File: src/rtl/spi_image_sender_if.sv
// Byte-stream handshake between an image byte source and the SPI sender.
// The source drives data/valid/last; the sender answers with ready.
`timescale 1ns/1ps
interface spi_image_sender_if;
    logic [7:0] tx_data;
    logic       tx_valid;
    logic       tx_last;
    logic       tx_ready;

    modport master (output tx_data, output tx_valid, output tx_last, input tx_ready);
    modport slave  (input tx_data, input tx_valid, input tx_last, output tx_ready);
endinterface

File: src/rtl/spi_image_sender.sv
// SPI mode-0 initiator that streams bytes MSB-first under one chip-select
// frame per image. A byte flagged last closes the frame; cs_n then stays
// high for at least CS_IDLE cycles before the next frame can start.
`timescale 1ns/1ps
module spi_image_sender #(
    parameter int CLK_DIV  = 4,
    parameter int CS_SETUP = 2,
    parameter int CS_HOLD  = 2,
    parameter int CS_IDLE  = 4
) (
    input  logic                  clk,
    input  logic                  rst,
    spi_image_sender_if.slave     tx,
    output logic                  byte_done,
    output logic                  frame_done,
    output logic                  busy,
    output logic                  SCLK,
    output logic                  COPI,
    output logic                  spi_cs_n
);

    // One counter serves every timed state, so it must hold the longest duration.
    localparam int MAX_AB  = (CLK_DIV > CS_SETUP) ? CLK_DIV : CS_SETUP;
    localparam int MAX_CD  = (CS_HOLD > CS_IDLE) ? CS_HOLD : CS_IDLE;
    localparam int MAX_ALL = (MAX_AB > MAX_CD) ? MAX_AB : MAX_CD;
    localparam int CNT_W   = $clog2(MAX_ALL + 1);

    localparam logic [CNT_W-1:0] DIV_END   = CNT_W'(CLK_DIV - 1);
    localparam logic [CNT_W-1:0] SETUP_END = CNT_W'(CS_SETUP - 1);
    localparam logic [CNT_W-1:0] HOLD_END  = CNT_W'(CS_HOLD - 1);
    localparam logic [CNT_W-1:0] IDLE_END  = CNT_W'(CS_IDLE - 1);

    typedef enum logic [2:0] {
        S_IDLE,
        S_SETUP,
        S_LO,
        S_HI,
        S_NEXT,
        S_HOLD,
        S_GAP
    } state_t;

    state_t           r_state;
    state_t           w_state_next;
    logic [CNT_W-1:0] r_cnt;
    logic [CNT_W-1:0] w_cnt_next;
    logic [7:0]       r_shreg;
    logic [7:0]       w_shreg_next;
    logic [3:0]       r_bit_cnt;
    logic [3:0]       w_bit_cnt_next;
    logic             r_last;
    logic             w_last_next;
    logic             r_sclk;
    logic             r_copi;
    logic             r_cs_n;
    logic             r_byte_done;
    logic             r_frame_done;
    logic             w_byte_done_next;
    logic             w_frame_done_next;
    logic             w_sclk_next;
    logic             w_cs_n_next;
    logic             w_ready;
    logic             w_hs;

    // Ready depends only on state (and reset), never on the source's valid.
    always_comb begin
        w_ready     = ((r_state == S_IDLE) || (r_state == S_NEXT)) && !rst;
        w_hs        = w_ready && tx.tx_valid;
        tx.tx_ready = w_ready;
    end

    // Next-state, datapath and pulse decode for the frame sequencer.
    always_comb begin
        w_state_next      = r_state;
        w_cnt_next        = r_cnt;
        w_shreg_next      = r_shreg;
        w_bit_cnt_next    = r_bit_cnt;
        w_last_next       = r_last;
        w_byte_done_next  = 1'b0;
        w_frame_done_next = 1'b0;

        unique case (r_state)
            S_IDLE: begin
                w_cnt_next = '0;
                if (w_hs) begin
                    w_shreg_next   = tx.tx_data;
                    w_last_next    = tx.tx_last;
                    w_bit_cnt_next = 4'd0;
                    w_state_next   = S_SETUP;
                end
            end
            S_SETUP: begin
                if (r_cnt == SETUP_END) begin
                    w_cnt_next   = '0;
                    w_state_next = S_LO;
                end else begin
                    w_cnt_next = r_cnt + 1'b1;
                end
            end
            S_LO: begin
                if (r_cnt == DIV_END) begin
                    w_cnt_next   = '0;
                    w_state_next = S_HI;
                end else begin
                    w_cnt_next = r_cnt + 1'b1;
                end
            end
            S_HI: begin
                if (r_cnt == DIV_END) begin
                    // Shifting here changes COPI on the same edge SCLK falls,
                    // so data is stable across the whole next high phase.
                    w_cnt_next     = '0;
                    w_shreg_next   = {r_shreg[6:0], 1'b0};
                    w_bit_cnt_next = r_bit_cnt + 4'd1;
                    if (r_bit_cnt == 4'd7) begin
                        w_byte_done_next = 1'b1;
                        w_state_next     = r_last ? S_HOLD : S_NEXT;
                    end else begin
                        w_state_next = S_LO;
                    end
                end else begin
                    w_cnt_next = r_cnt + 1'b1;
                end
            end
            S_NEXT: begin
                // Holds CS low with SCLK low for at least one cycle, longer
                // while the source has nothing to offer.
                w_cnt_next = '0;
                if (w_hs) begin
                    w_shreg_next   = tx.tx_data;
                    w_last_next    = tx.tx_last;
                    w_bit_cnt_next = 4'd0;
                    w_state_next   = S_LO;
                end
            end
            S_HOLD: begin
                if (r_cnt == HOLD_END) begin
                    w_cnt_next   = '0;
                    w_state_next = S_GAP;
                end else begin
                    w_cnt_next = r_cnt + 1'b1;
                end
            end
            S_GAP: begin
                if (r_cnt == IDLE_END) begin
                    w_cnt_next        = '0;
                    w_frame_done_next = 1'b1;
                    w_state_next      = S_IDLE;
                end else begin
                    w_cnt_next = r_cnt + 1'b1;
                end
            end
            default: begin
                w_cnt_next   = '0;
                w_state_next = S_IDLE;
            end
        endcase
    end

    // Pin levels follow the state being entered, so they line up with it exactly.
    always_comb begin
        w_sclk_next = (w_state_next == S_HI);
        w_cs_n_next = (w_state_next == S_IDLE) || (w_state_next == S_GAP);
    end

    // State, datapath and registered pin drivers; reset abandons any frame.
    always_ff @(posedge clk) begin
        if (rst) begin
            r_state      <= S_IDLE;
            r_cnt        <= '0;
            r_shreg      <= 8'h00;
            r_bit_cnt    <= 4'd0;
            r_last       <= 1'b0;
            r_sclk       <= 1'b0;
            r_copi       <= 1'b0;
            r_cs_n       <= 1'b1;
            r_byte_done  <= 1'b0;
            r_frame_done <= 1'b0;
        end else begin
            r_state      <= w_state_next;
            r_cnt        <= w_cnt_next;
            r_shreg      <= w_shreg_next;
            r_bit_cnt    <= w_bit_cnt_next;
            r_last       <= w_last_next;
            r_sclk       <= w_sclk_next;
            r_copi       <= w_shreg_next[7];
            r_cs_n       <= w_cs_n_next;
            r_byte_done  <= w_byte_done_next;
            r_frame_done <= w_frame_done_next;
        end
    end

    assign SCLK       = r_sclk;
    assign COPI       = r_copi;
    assign spi_cs_n   = r_cs_n;
    assign byte_done  = r_byte_done;
    assign frame_done = r_frame_done;
    assign busy       = (r_state != S_IDLE);

endmodule

File: src/flat_wrapper.sv
// flat-port wrapper written by rule: the top's interface ports become plain ports
module spi_image_sender_flat 
#(
    parameter int CLK_DIV  = 4,
    parameter int CS_SETUP = 2,
    parameter int CS_HOLD  = 2,
    parameter int CS_IDLE  = 4
)
  (clk, rst, byte_done, frame_done, busy, SCLK, COPI, spi_cs_n, tx_tx_data, tx_tx_valid, tx_tx_last, tx_tx_ready);
  spi_image_sender_if tx_i ();
  input  logic clk;
  input  logic rst;
  output logic byte_done;
  output logic frame_done;
  output logic busy;
  output logic SCLK;
  output logic COPI;
  output logic spi_cs_n;
  input wire logic [$bits(tx_i.tx_data)-1:0] tx_tx_data;
  input wire logic [$bits(tx_i.tx_valid)-1:0] tx_tx_valid;
  input wire logic [$bits(tx_i.tx_last)-1:0] tx_tx_last;
  output wire logic [$bits(tx_i.tx_ready)-1:0] tx_tx_ready;
  assign tx_i.tx_data = tx_tx_data;
  assign tx_i.tx_valid = tx_tx_valid;
  assign tx_i.tx_last = tx_tx_last;
  assign tx_tx_ready = tx_i.tx_ready;
  spi_image_sender #(.CLK_DIV(CLK_DIV), .CS_SETUP(CS_SETUP), .CS_HOLD(CS_HOLD), .CS_IDLE(CS_IDLE)) u_core (.clk(clk), .rst(rst), .tx(tx_i), .byte_done(byte_done), .frame_done(frame_done), .busy(busy), .SCLK(SCLK), .COPI(COPI), .spi_cs_n(spi_cs_n));
endmodule
File: config.mk
export PLATFORM = ihp-sg13g2
export DESIGN_NAME = spi_image_sender_flat
export DESIGN_NICKNAME = d
export VERILOG_FILES = /design/src/rtl/spi_image_sender_if.sv /design/src/rtl/spi_image_sender.sv /design/src/flat_wrapper.sv
export SDC_FILE = /design/constraint.sdc
export NUM_CORES = 1
export LEC_CHECK = 0
export BUFFER_PORTS_ARGS = -buffer_cell sg13g2_buf_2
export CAP_MARGIN = 20
export CORE_ASPECT_RATIO = 0.9
export CORE_MARGIN = 18
export CORE_UTILIZATION = 35
export DETAILED_ROUTE_END_ITERATION = 10
export GPL_TIMING_DRIVEN = 0
export PLACE_DENSITY = 0.52
export SLEW_MARGIN = 20
export SYNTH_ARGS = -nofsm -noshare
export SYNTH_HDL_FRONTEND = slang
export SYNTH_SLANG_ARGS = --single-unit
File: constraint.sdc
create_clock -name clk -period 2.4 [get_ports clk]
set_input_delay 0.72 -clock clk [delete_from_list [all_inputs] [get_ports clk]]
set_output_delay 0.72 -clock clk [all_outputs]
set_load 0.02 [all_outputs]
==> results of run 1 <==
==> stage by stage <==
stage	instances	power [mW]	setup WS, ns	hold WS [ns]	util
after detailed placement	186	0.610	0.632	0.299	0.435
after CTS	192	0.776	0.668	0.314	0.447
final	192	0.770	0.672	0.307	0.447
after global routing	192	0.797	0.629	0.329	0.447
after global placement	179	0.607	0.692	0.295	0.426
after floorplan	161	0.587	0.822	0.278	-
==> cell type report <==
cell class                      count  area, µm²
Buffer                              9       99.8
Clock buffer                        5       72.6
Clock inverter                      1       5.44
Fill cell                         390       3350
Inverter                            5       27.2
Multi-Input combinational cell    101       1000
Sequential cell                    23       1130
Tie cell                           23        167
Timing Repair Buffer               25        214
==> cells in the final DEF (no fill, tap or decap), types with 2 or more instances in the layout <==
master and instances:
nor2_1 26, dfrbpq_1 23, tiehi 23, buf_2 21, nor3_1 12, buf_4 9, buf_1 9, a21oi_1 8
nor2b_1 8, mux2_1 8, nand2_1 7, inv_1 6, o21ai_1 6, nand3b_1 5, a221oi_1 4, or2_1 3
nand2b_1 3, nand3_1 2
==> per-layer routing <==
metal	routed length (µm)	part of all wire	track usage
Metal4	59	0.015	0.000348
Metal3	1720	0.44	0.0729
Metal2	2100	0.54	0.0987
Metal5	0	0	0
==> path summary, 6_finish.rpt <==
check                                  startpoint             endpoint  slack, ns  depth (start not counted)
worst max-delay path                          rst          tx_tx_ready       0.67                          3
worst max register to register  u_core.r_state[0]  u_core.r_bit_cnt[2]       0.94                          9
worst min-delay path                u_core.r_last        u_core.r_last       0.31                          2
worst min register to register      u_core.r_last        u_core.r_last       0.31                          2
==> state kept, by name (all words and copies together) (netlist names) <==
register	cells
u_core.spi_cs_n	1
u_core.SCLK	1
u_core.r_bit_cnt	4
u_core.r_cnt	3
u_core.r_last	1
u_core.COPI	1
u_core.frame_done	1
u_core.byte_done	1
u_core.r_state	3
u_core.r_shreg	7
==> worst register-to-register path: cells and delay by family, from the launching register on <==
| kind | cells | stage delay, ns |
|---|---|---|
| compound gates | 2 | 0.23 |
| buf+inv | 4 | 0.49 |
| flops | 1 | 0.18 |
| simple gates | 3 | 0.45 |
==> cell families (layout without fill, tap and decap cells) <==
family / after synthesis / after routing / synth area share
AOI/OAI and AO/OA: 19 / 19 / 0.0866
xor gates and xnor gates: 2 / 2 / 0.0128
buffers and inverters: 14 / 45 / 0.0561
DFF: 23 / 23 / 0.498
muxes: 8 / 8 / 0.0642
other: 1 / 23 / 0.00321
and+or+nand+nor: 72 / 72 / 0.279
==> power by group through the flow <==
stage                     clock [mW]  sequential, mW  combinational (mW)
after floorplan                    0           0.546              0.0408
after global placement             0           0.546              0.0613
final                          0.167           0.539              0.0637
after detailed placement           0           0.546              0.0639
after global routing           0.186           0.540              0.0714
after CTS                      0.173           0.539              0.0642
==> results by group, run 1 <==
Yosys
  • Flops & latches, synth: 23
  • Mean Syn Cell Area: 16.3 µm²
  • Post-Synthesis Cells: 139
  • Area leader, netlist: dfrbpq_1
  • Most common cell in the netlist: nor2_1
  • Yosys top cell area share: 0.498
  • Area contributors post-synth: dfrbpq_1 50%, nor2_1 8.3%, mux2_1 6.4%
  • Top_reg_cell synth: dfrbpq_1
  • Syn. warnings: 1
  • Synth Cell Area: 0.00226 mm²
  • Post-synthesis sequential area ratio: 0.498
  • List of most frequent post-synthesis cells: 26 x nor2_1, 23 x dfrbpq_1, 12 x nor3_1
  • Yosys cell types: 27

Timing
  • Final period util: 0.720
  • Clock skew: 0.00533 ns
  • Final setup fails: 0
  • Min cycle time layout: 1.73 ns
  • Worst Max-Slew Pin Slew: 0.261 ns
  • Max-slew violation count: 0
  • Fin Setup TNS: 0 ns
  • F_max: 579 MHz
  • Hold Vio Cnt, Final: 0
  • Relative slew slack: 0.896
  • RSZ-0062 raised after global routing: false
  • Max-fanout violation count: 0

Floorplan
  • Number of core rows: 19
  • IO Pins: 19
  • Tap cells: 0
  • CORE AREA: 0.00607 mm²
  • Die area: 0.0136 mm²
  • Die width: 121 µm
  • Initial core utilization: 0.373
  • Die Y: 112 µm

Setup path
  • Critical-path cell list: buf_2 > nor3_2 > buf_2
  • Kind of critical path: in2out
  • CP dominant cell by count: buf_2
  • Crit Path Max Fanout: 4
  • Nature of the critical path startpoint: input pin
  • Delay-heaviest family, CP: buffers and inverters
  • Slowest stage delay, CP: 0.13 ns
  • Worst Path Buf+Inv: 2
  • CP max stage cell: buf_2
  • Worst EP arrival: 1.01 ns
  • Worst Setup End Kind: primary output
  • Worst EP required: 1.68 ns

Pwr
  • Sw Pwr: 129 µW
  • Pint: 641 µW
  • PD cells: 284 mW/mm²
  • Gate power share: 0.083
  • Peak supply drop: 0.00113 V
  • LEAKAGE: 217 nW
  • Clk pwr share: 0.217
  • Switch share: 0.167
  • Sequential group share of total power: 0.700

CTS
  • Post-CTS setup buffers: 0
  • Post-cts sizing count: 0
  • Num CTS Buffers: 5
  • CTS tree: done
  • Worst skew pair latency: 0.19 ns
  • Clock Sinks: 23
  • Max Root-Sink Buffers: 2
  • Root buffer cell: buf_4
  • Cts hold-fix bufs: 0
  • Worst-path clk slew: 0.05 ns
  • Htree depth: 2

Placement
  • GP Congestion: 0.448
  • HPWL after DPL: 3030 µm
  • Port Buffers: 18
  • Placed Area: 0.00264 mm²

Global routing
  • Largest net degree at the start of global routing: 9
  • Number of global-route vias before repair: 1050
  • Initial antenna violation count: 0
  • GRT Util Overall: 0.0423
  • Grt total ovfl: 0
  • First-pass GRT wire length: 6310 µm

Route
  • DR iter-0 viols: 71
  • Via count: 1000
  • Final WL: 3890 µm
  • DRC Markers: 0
  • Routed Antenna Nets: 0
  • Routed WL per cell: 20.2 µm
  • TritonRoute pass-1 iters: 4
  • Vias/cell: 5.21

Finish
  • Antenna fix cells: 0
  • Share of cells above drive strength 1: 0.167
  • P&R area growth vs syn: 20.0%
  • Nets: 205
  • Final std cell area, no fill: 0.00271 mm²

Outcome
  • Outcome: complete, no violations

Worst hold path
  • Hold Crit Class: reg2reg

Run
  • Max cap viols: 0
Power figures use the tool's default switching activity.
==> run 2: changes to the inputs <==
--- a/config.mk
+++ b/config.mk
@@ -12,7 +12,7 @@
 export CORE_UTILIZATION = 35
 export DETAILED_ROUTE_END_ITERATION = 10
 export GPL_TIMING_DRIVEN = 0
-export PLACE_DENSITY = 0.52
+export PLACE_DENSITY = 0.54
 export SLEW_MARGIN = 20
 export SYNTH_ARGS = -nofsm -noshare
 export SYNTH_HDL_FRONTEND = slang
==> constraint.sdc (replaced) <==
create_clock -name clk -period 1.5 [get_ports clk]
set_input_delay 0.45 -clock clk [delete_from_list [all_inputs] [get_ports clk]]
set_output_delay 0.45 -clock clk [all_outputs]
set_load 0.02 [all_outputs]
==> run 2 against run 1 <==
- power up 59%
- via count grew 6.6%
- setup slack got worse by 0.57 ns
- combinational power is 62% higher
- critical path type is now reg2out
==> results by group, run 2 (same netlist as run 1, synthesis figures left out) <==
Global routing
  • Largest net degree at the start of global routing: 9 (unchanged)
  • Grt total ovfl: 0 (unchanged)
  • GRT Util Overall: 0.0432 (+0.000838)
  • Initial antenna violation count: 0 (unchanged)
  • Busiest layer in global routing: Metal2
  • GR Layer Usage Metal2: 0.106 (+0.00730)
  • GR Util Metal4: 0.00278 (+0.00243)
  • First-pass GRT wire length: 6490 µm (+3.0%)
  • Number of global-route vias before repair: 1114 (+6.1%)
  • Metal3 Use GR: 0.0684 (-0.00458)

Route
  • TritonRoute pass-1 iters: 4 (unchanged)
  • DRC Markers: 0 (unchanged)
  • DR iter-0 viols: 56 (-21%)
  • Routed WL per cell: 19.6 µm (-3.1%)
  • Routed Antenna Nets: 0 (unchanged)
  • Vias/cell: 5.30 (+1.8%)
  • Final WL: 3940 µm (+1.5%)
  • Via count: 1066 (+6.6%)

Pwr
  • Switch share: 0.159 (-0.00826)
  • LEAKAGE: 214 nW (-1.4%)
  • Sw Pwr: 194 µW (+51%)
  • Clk pwr share: 0.208 (-0.009)
  • Pint: 1.03 mW (+60%)
  • Gate power share: 0.085 (+0.002)
  • Sequential group share of total power: 0.707 (+0.007)
  • Peak supply drop: 0.00313 V (+180%)
  • PD cells: 438 mW/mm² (+54%)

Worst hold path
  • Hold Crit Class: reg2reg
  • WHS Path Cells: 2 (unchanged)
  • Hold path start: u_core.r_last
  • Hold worst-path end: u_core.r_last

Outcome
  • Outcome: complete, no violations

Finish
  • Nets: 214 (+4.4%)
  • Largest register FFs: 7 (unchanged)
  • Util after Layout: 0.460 (+0.0123)
  • Leading cell type in the layout, fill and taps excluded: nor2_1
  • Final std cell area, no fill: 0.00279 mm² (+2.7%)
  • Final std cells w/o fill: 201 (+4.7%)
  • Largest register by flop count: u_core.r_shreg
  • Largest registers: u_core.r_shreg (7), u_core.r_bit_cnt (4)
  • Commonest cells after routing, fill and taps aside: 26 x nor2_1, 23 x dfrbpq_1, 23 x tiehi, 22 x buf_2, 16 x buf_1
  • Antenna fix cells: 0 (unchanged)
  • Share of cells above drive strength 1: 0.169 (+0.00249)
  • P&R area growth vs syn: 23.3%

Timing
  • WHS: 0.304 ns (-0.00353 ns)
  • Hold Vio Cnt, Final: 0 (unchanged)
  • Final period util: 0.935
  • Clock skew: 0.00331 ns (-0.00202 ns)
  • Min cycle time layout: 1.40 ns
  • Relative slew slack: 0.900 (+0.00411)
  • F_max: 713 MHz
  • Max-fanout violation count: 0 (unchanged)
  • Worst Max-Slew Pin Slew: 0.251 ns (-0.0103 ns)
  • Final setup fails: 0 (unchanged)
  • Max-slew violation count: 0 (unchanged)

Floorplan
  • Die area: 0.0136 mm² (unchanged)
  • CORE AREA: 0.00607 mm² (unchanged)
  • Tap cells: 0 (unchanged)
  • IO Pins: 19 (unchanged)
  • Die width: 121 µm (unchanged)
  • Initial core utilization: 0.373 (unchanged)
  • Number of core rows: 19 (unchanged)
  • Die Y: 112 µm (unchanged)

Setup path
  • Kind of critical path: reg2out
  • Worst Setup End Kind: primary output
  • Nature of the critical path startpoint: flip-flop
  • Worst EP arrival: 0.95 ns (-0.06 ns)
  • Launch point of the worst reg-to-reg path: u_core.r_state[2]
  • FF-to-FF setup slack: 0.1 ns (-0.84 ns)
  • Crit Path Max Fanout: 8 (+4)
  • Worst r2r path cells: 10 (+1)
  • Worst EP required: 1.05 ns (-0.63 ns)
  • Worst r2r dst: u_core.r_bit_cnt[2]

Placement
  • Placed cells: 186 (unchanged)
  • GP Congestion: 0.438 (-2.1%)
  • Port Buffers: 18 (unchanged)
  • HPWL after DPL: 3070 µm (+1.3%)
  • Placed Area: 0.00264 mm² (unchanged)

CTS
  • Num CTS Buffers: 5 (unchanged)
  • Worst skew pair latency: 0.19 ns (about the same)
  • Clock Sinks: 23 (unchanged)
  • Max Root-Sink Buffers: 2 (unchanged)
  • Htree depth: 2 (unchanged)
  • Root buffer cell: buf_4
  • CTS tree: done
  • Worst-path clk slew: 0.04 ns (about the same)

Run
  • Max cap viols: 0 (unchanged)
[run 2: cell count changes in the layout (fill, tap and decap cells not counted), sizes merged]
cell | before | now
buf | 39 | 48
[run 2: power groups by stage]
stage | clock [mW] | sequential (mW) | combinational, mW
after floorplan | 0 | 0.874 | 0.0653
after global placement | 0 | 0.873 | 0.0975
after detailed placement | 0 | 0.874 | 0.102
after CTS | 0.267 | 0.863 | 0.103
after global routing | 0.291 | 0.864 | 0.117
final | 0.254 | 0.863 | 0.103
[run 2: worst max-delay path by stage]
stage	startpoint	to	depth (start not counted)
3_5_place_dp	rst	u_core.r_bit_cnt[2]	9
6_report	u_core.r_state[1]	busy	5
3_3_place_gp	rst	u_core.SCLK	7
2_1_floorplan	rst	u_core.r_bit_cnt[2]	7
4_1_cts	u_core.r_state[0]	u_core.r_bit_cnt[2]	9
5_1_grt	u_core.r_state[2]	u_core.r_bit_cnt[2]	10
[run 2: cell type report]
| cell class | count | area, µm² |
|---|---|---|
| clock buffers | 5 | 72.6 |
| repair buffers | 34 | 288 |
| clock inverters | 1 | 5.44 |
| tie cells | 23 | 167 |
| fillers | 383 | 3280 |
| plain buffers | 9 | 99.8 |
| flip-flops and latches | 23 | 1130 |
| inverters | 5 | 27.2 |
| multi-input cells | 101 | 1000 |
[run 2: critical path, cell delays in order, from the launching register on]
cell and delay (ns):
dfrbpq_1 0.21, buf_2 0.10, buf_1 0.14, nor3_1 0.17, inv_1 0.05, buf_2 0.10
[run 2: timing repair]
action	4_1_cts	5_1_grt
hold buffers	0	0
setup buffers	0	9
gates resized for setup	0	1
endpoints found under the setup margin	0	8
[run 2: routing by layer]
| metal | vias up | routed length [µm] | share of wire |
|---|---|---|---|
| Metal1 | 588 | - | - |
| Metal2 | 452 | 2200 | 0.56 |
| Metal3 | 26 | 1620 | 0.41 |
| Metal4 | 0 | 118 | 0.030 |
| Metal5 | - | 0 | 0 |
[run 2: through the flow]
stage,power [mW],setup TNS [ns],setup WS (ns)
floorplan,0.940,0,0.267
global placement,0.971,0,0.193
detailed placement,0.976,0,0.0134
CTS,1.23,0,0.00949
global route,1.27,-0.00178,-0.00178
finish,1.22,0,0.0975
==> run 3: changes to the inputs <==
--- a/config.mk
+++ b/config.mk
@@ -5,14 +5,14 @@
 export SDC_FILE = /design/constraint.sdc
 export NUM_CORES = 1
 export LEC_CHECK = 0
-export BUFFER_PORTS_ARGS = -buffer_cell sg13g2_buf_2
 export CAP_MARGIN = 20
 export CORE_ASPECT_RATIO = 0.9
 export CORE_MARGIN = 18
 export CORE_UTILIZATION = 35
 export DETAILED_ROUTE_END_ITERATION = 10
+export DONT_BUFFER_PORTS = 1
 export GPL_TIMING_DRIVEN = 0
-export PLACE_DENSITY = 0.54
+export PLACE_DENSITY = 0.5
 export SLEW_MARGIN = 20
 export SYNTH_ARGS = -nofsm -noshare
 export SYNTH_HDL_FRONTEND = slang
==> run 3 against run 2 <==
- critical path depth down 1
- first-iteration DRC count rose by 23%
- global-route usage is 0.14 points lower
- clock skew rose by 0.0038 ns
- via count down 6.3%
- sequential power rose by 0.5%
- non-clock buffer count down 26
- highest routed layer unchanged
- count of clock-buffer cells in the layout unchanged
==> results by group, run 3 (same netlist as run 1, synthesis figures left out) <==
Route
  • Metal4 wire len: 178 µm (+51%)
  • WL Metal3: 1730 µm (+6.4%)
  • DRC Markers: 0 (unchanged)
  • DR iter-0 viols: 69 (+23%)
  • Routed WL per cell: 22.4 µm (+14%)
  • Routed Antenna Nets: 0 (unchanged)
  • Vias/cell: 5.71 (+7.6%)
  • Via count: 999 (-6.3%)
  • TritonRoute pass-1 iters: 4 (unchanged)
  • Metal2 wire length: 2020 µm (-8.3%)
  • Final WL: 3930 µm (-0.46%)

Run
  • Max cap viols: 0 (unchanged)

Timing
  • Hold Vio Cnt, Final: 0 (unchanged)
  • RSZ-0062 raised after global routing: false
  • WHS: 0.317 ns (+0.0131 ns)
  • Fin Setup TNS: 0 ns (unchanged)
  • Relative slew slack: 0.894 (-0.00579)
  • Min cycle time layout: 1.37 ns (-0.0366 ns)
  • Final period util: 0.911 (-0.0244)
  • Max-fanout violation count: 0 (unchanged)
  • Worst Max-Slew Pin Slew: 0.265 ns (+0.0145 ns)
  • F_max: 732 MHz (+2.7%)
  • Clock skew: 0.00714 ns (+0.00384 ns)
  • Max-slew violation count: 0 (unchanged)
  • Final setup fails: 0 (unchanged)
  • Worst setup margin: 0.134 ns (+0.0366 ns)

Setup path
  • Worst r2r path cells: 9 (-1)
  • Worst EP arrival: 0.92 ns (-0.03 ns)
  • CP max stage cell: dfrbpq_1
  • Worst Path Buf+Inv: 3 (-1)
  • Worst r2r dst: u_core.r_shreg[4]
  • Nature of the critical path startpoint: flip-flop
  • Delay-heaviest family, CP: buffers and inverters
  • Critical-path cell list: buf_2 > buf_1 > nor3_1 > inv_1
  • CP Depth: 4 (-1)
  • Worst Setup End Kind: primary output
  • CP Launch Point: u_core.r_state[1]
  • FF-to-FF setup slack: 0.15 ns (+0.05 ns)
  • Crit Path Max Fanout: 8 (unchanged)
  • Worst EP required: 1.05 ns (about the same)
  • Launch point of the worst reg-to-reg path: u_core.r_state[2]
  • Kind of critical path: reg2out
  • Slowest stage delay, CP: 0.20 ns (about the same)
  • Critical Path End: busy

CTS
  • Worst-path clk slew: 0.05 ns (about the same)
  • Clock Sinks: 23 (unchanged)
  • Worst skew pair latency: 0.19 ns (about the same)
  • Htree depth: 2 (unchanged)
  • CTS tree: done
  • Num CTS Buffers: 5 (unchanged)
  • Root buffer cell: buf_4
  • Max Root-Sink Buffers: 2 (unchanged)

Pwr
  • Peak supply drop: 0.00712 V (+130%)
  • Tot Pwr: 1.21 mW (-0.95%)
  • PD cells: 471 mW/mm² (+7.5%)
  • LEAKAGE: 225 nW (+5.5%)

Floorplan
  • Tap cells: 0 (unchanged)
  • CORE AREA: 0.00607 mm² (unchanged)
  • IO Pins: 19 (unchanged)
  • Die area: 0.0136 mm² (unchanged)
  • Initial core utilization: 0.373 (unchanged)
  • Die Y: 112 µm (unchanged)
  • Die width: 121 µm (unchanged)
  • Number of core rows: 19 (unchanged)

Global routing
  • First-pass GRT wire length: 6170 µm (-5.0%)
  • GRT Util Overall: 0.0417 (-0.00145)
  • Number of global-route vias before repair: 1021 (-8.3%)
  • Largest net degree at the start of global routing: 9 (unchanged)
  • Grt total ovfl: 0 (unchanged)
  • Initial antenna violation count: 0 (unchanged)

Finish
  • Multi-input gate area: 0.00100 mm² (unchanged)
  • Commonest cells after routing, fill and taps aside: 26 x nor2_1, 23 x dfrbpq_1, 23 x tiehi, 12 x nor3_1, 10 x buf_4
  • Antenna fix cells: 0 (unchanged)
  • Largest registers: u_core.r_shreg (7), u_core.r_bit_cnt (4)
  • Leading cell type in the layout, fill and taps excluded: nor2_1
  • Fillcell total: 389 (+1.6%)
  • Register area: 0.00113 mm² (unchanged)
  • Share of cells above drive strength 1: 0.0971 (-0.0720)
  • Largest register FFs: 7 (unchanged)
  • Nets: 188 (-12%)
  • Final std cell area, no fill: 0.00257 mm² (-7.9%)
  • P&R area growth vs syn: 13.6%
  • Largest register by flop count: u_core.r_shreg

Outcome
  • Outcome: complete, no violations

Placement
  • GP Congestion: 0.448 (+2.1%)
  • Dpl ws: 0.00409 ns (-0.00926 ns)
  • Port Buffers: 0 (-18)
  • HPWL after DPL: 2980 µm (-2.8%)
  • Placed Area: 0.00247 mm² (-6.2%)

Worst hold path
  • Hold Crit Class: reg2reg
[run 3: cell count changes in the layout (fill, tap and decap cells not counted), sizes merged]
cell	before	now
buf	48	22
[run 3: layout make-up]
class                           instances  share of cell area
Inverter                                5              0.0106
Clock inverter                          1             0.00212
Multi-Input combinational cell        101               0.390
Clock buffer                            5              0.0282
Sequential cell                        23               0.439
Buffer                                  9              0.0388
Timing Repair Buffer                    8              0.0268
Tie cell                               23              0.0650
[run 3: through the flow]
| step | std cells | util |
|---|---|---|
| floorplan | 161 | - |
| global placement | 161 | 0.399 |
| detailed placement | 168 | 0.408 |
| CTS | 174 | 0.420 |
| global route | 175 | 0.423 |
| finish | 175 | 0.423 |
[run 3: worst reg2reg max path: stages, from the launching register on]
cell and delay (ns):
dfrbpq_1 0.18, buf_4 0.08, buf_1 0.15, nand3b_1 0.11
buf_4 0.10, buf_2 0.09, buf_1 0.20, mux2_1 0.21
nor2_1 0.06, nor3_1 0.04
[run 3: where the power goes]
| group | internal [mW] | switching, mW | total (mW) |
|---|---|---|---|
| Combinational | 0.0347 | 0.0498 | 0.0845 |
| Sequential | 0.855 | 0.0112 | 0.867 |
| Clock | 0.125 | 0.133 | 0.258 |
| Total | 1.02 | 0.194 | 1.21 |
[run 3: worst min path at each step]
stage,from,to,slack (ns),cells after the start
floorplan,u_core.r_last,u_core.r_last,0.28,2
CTS,u_core.r_last,u_core.r_last,0.32,2
detailed placement,u_core.r_last,u_core.r_last,0.31,2
global route,u_core.r_shreg[0],u_core.r_shreg[0],0.33,2
global placement,u_core.r_last,u_core.r_last,0.29,2
finish,u_core.r_shreg[0],u_core.r_shreg[0],0.32,2
[run 3: per-layer routing]
metal   global-route usage  part of all wire  vias up
Metal3              0.0692              0.44       26
Metal4             0.00348             0.045        0
Metal2              0.0977              0.51      439
Metal1                   -                 -      534
Metal5                   0                 0        -
[run 3: repair_timing]
action,4_1_cts,5_1_grt
hold buffers,0,0
resized for setup,0,2
setup buffers,0,1
endpoints found under the setup margin,0,8
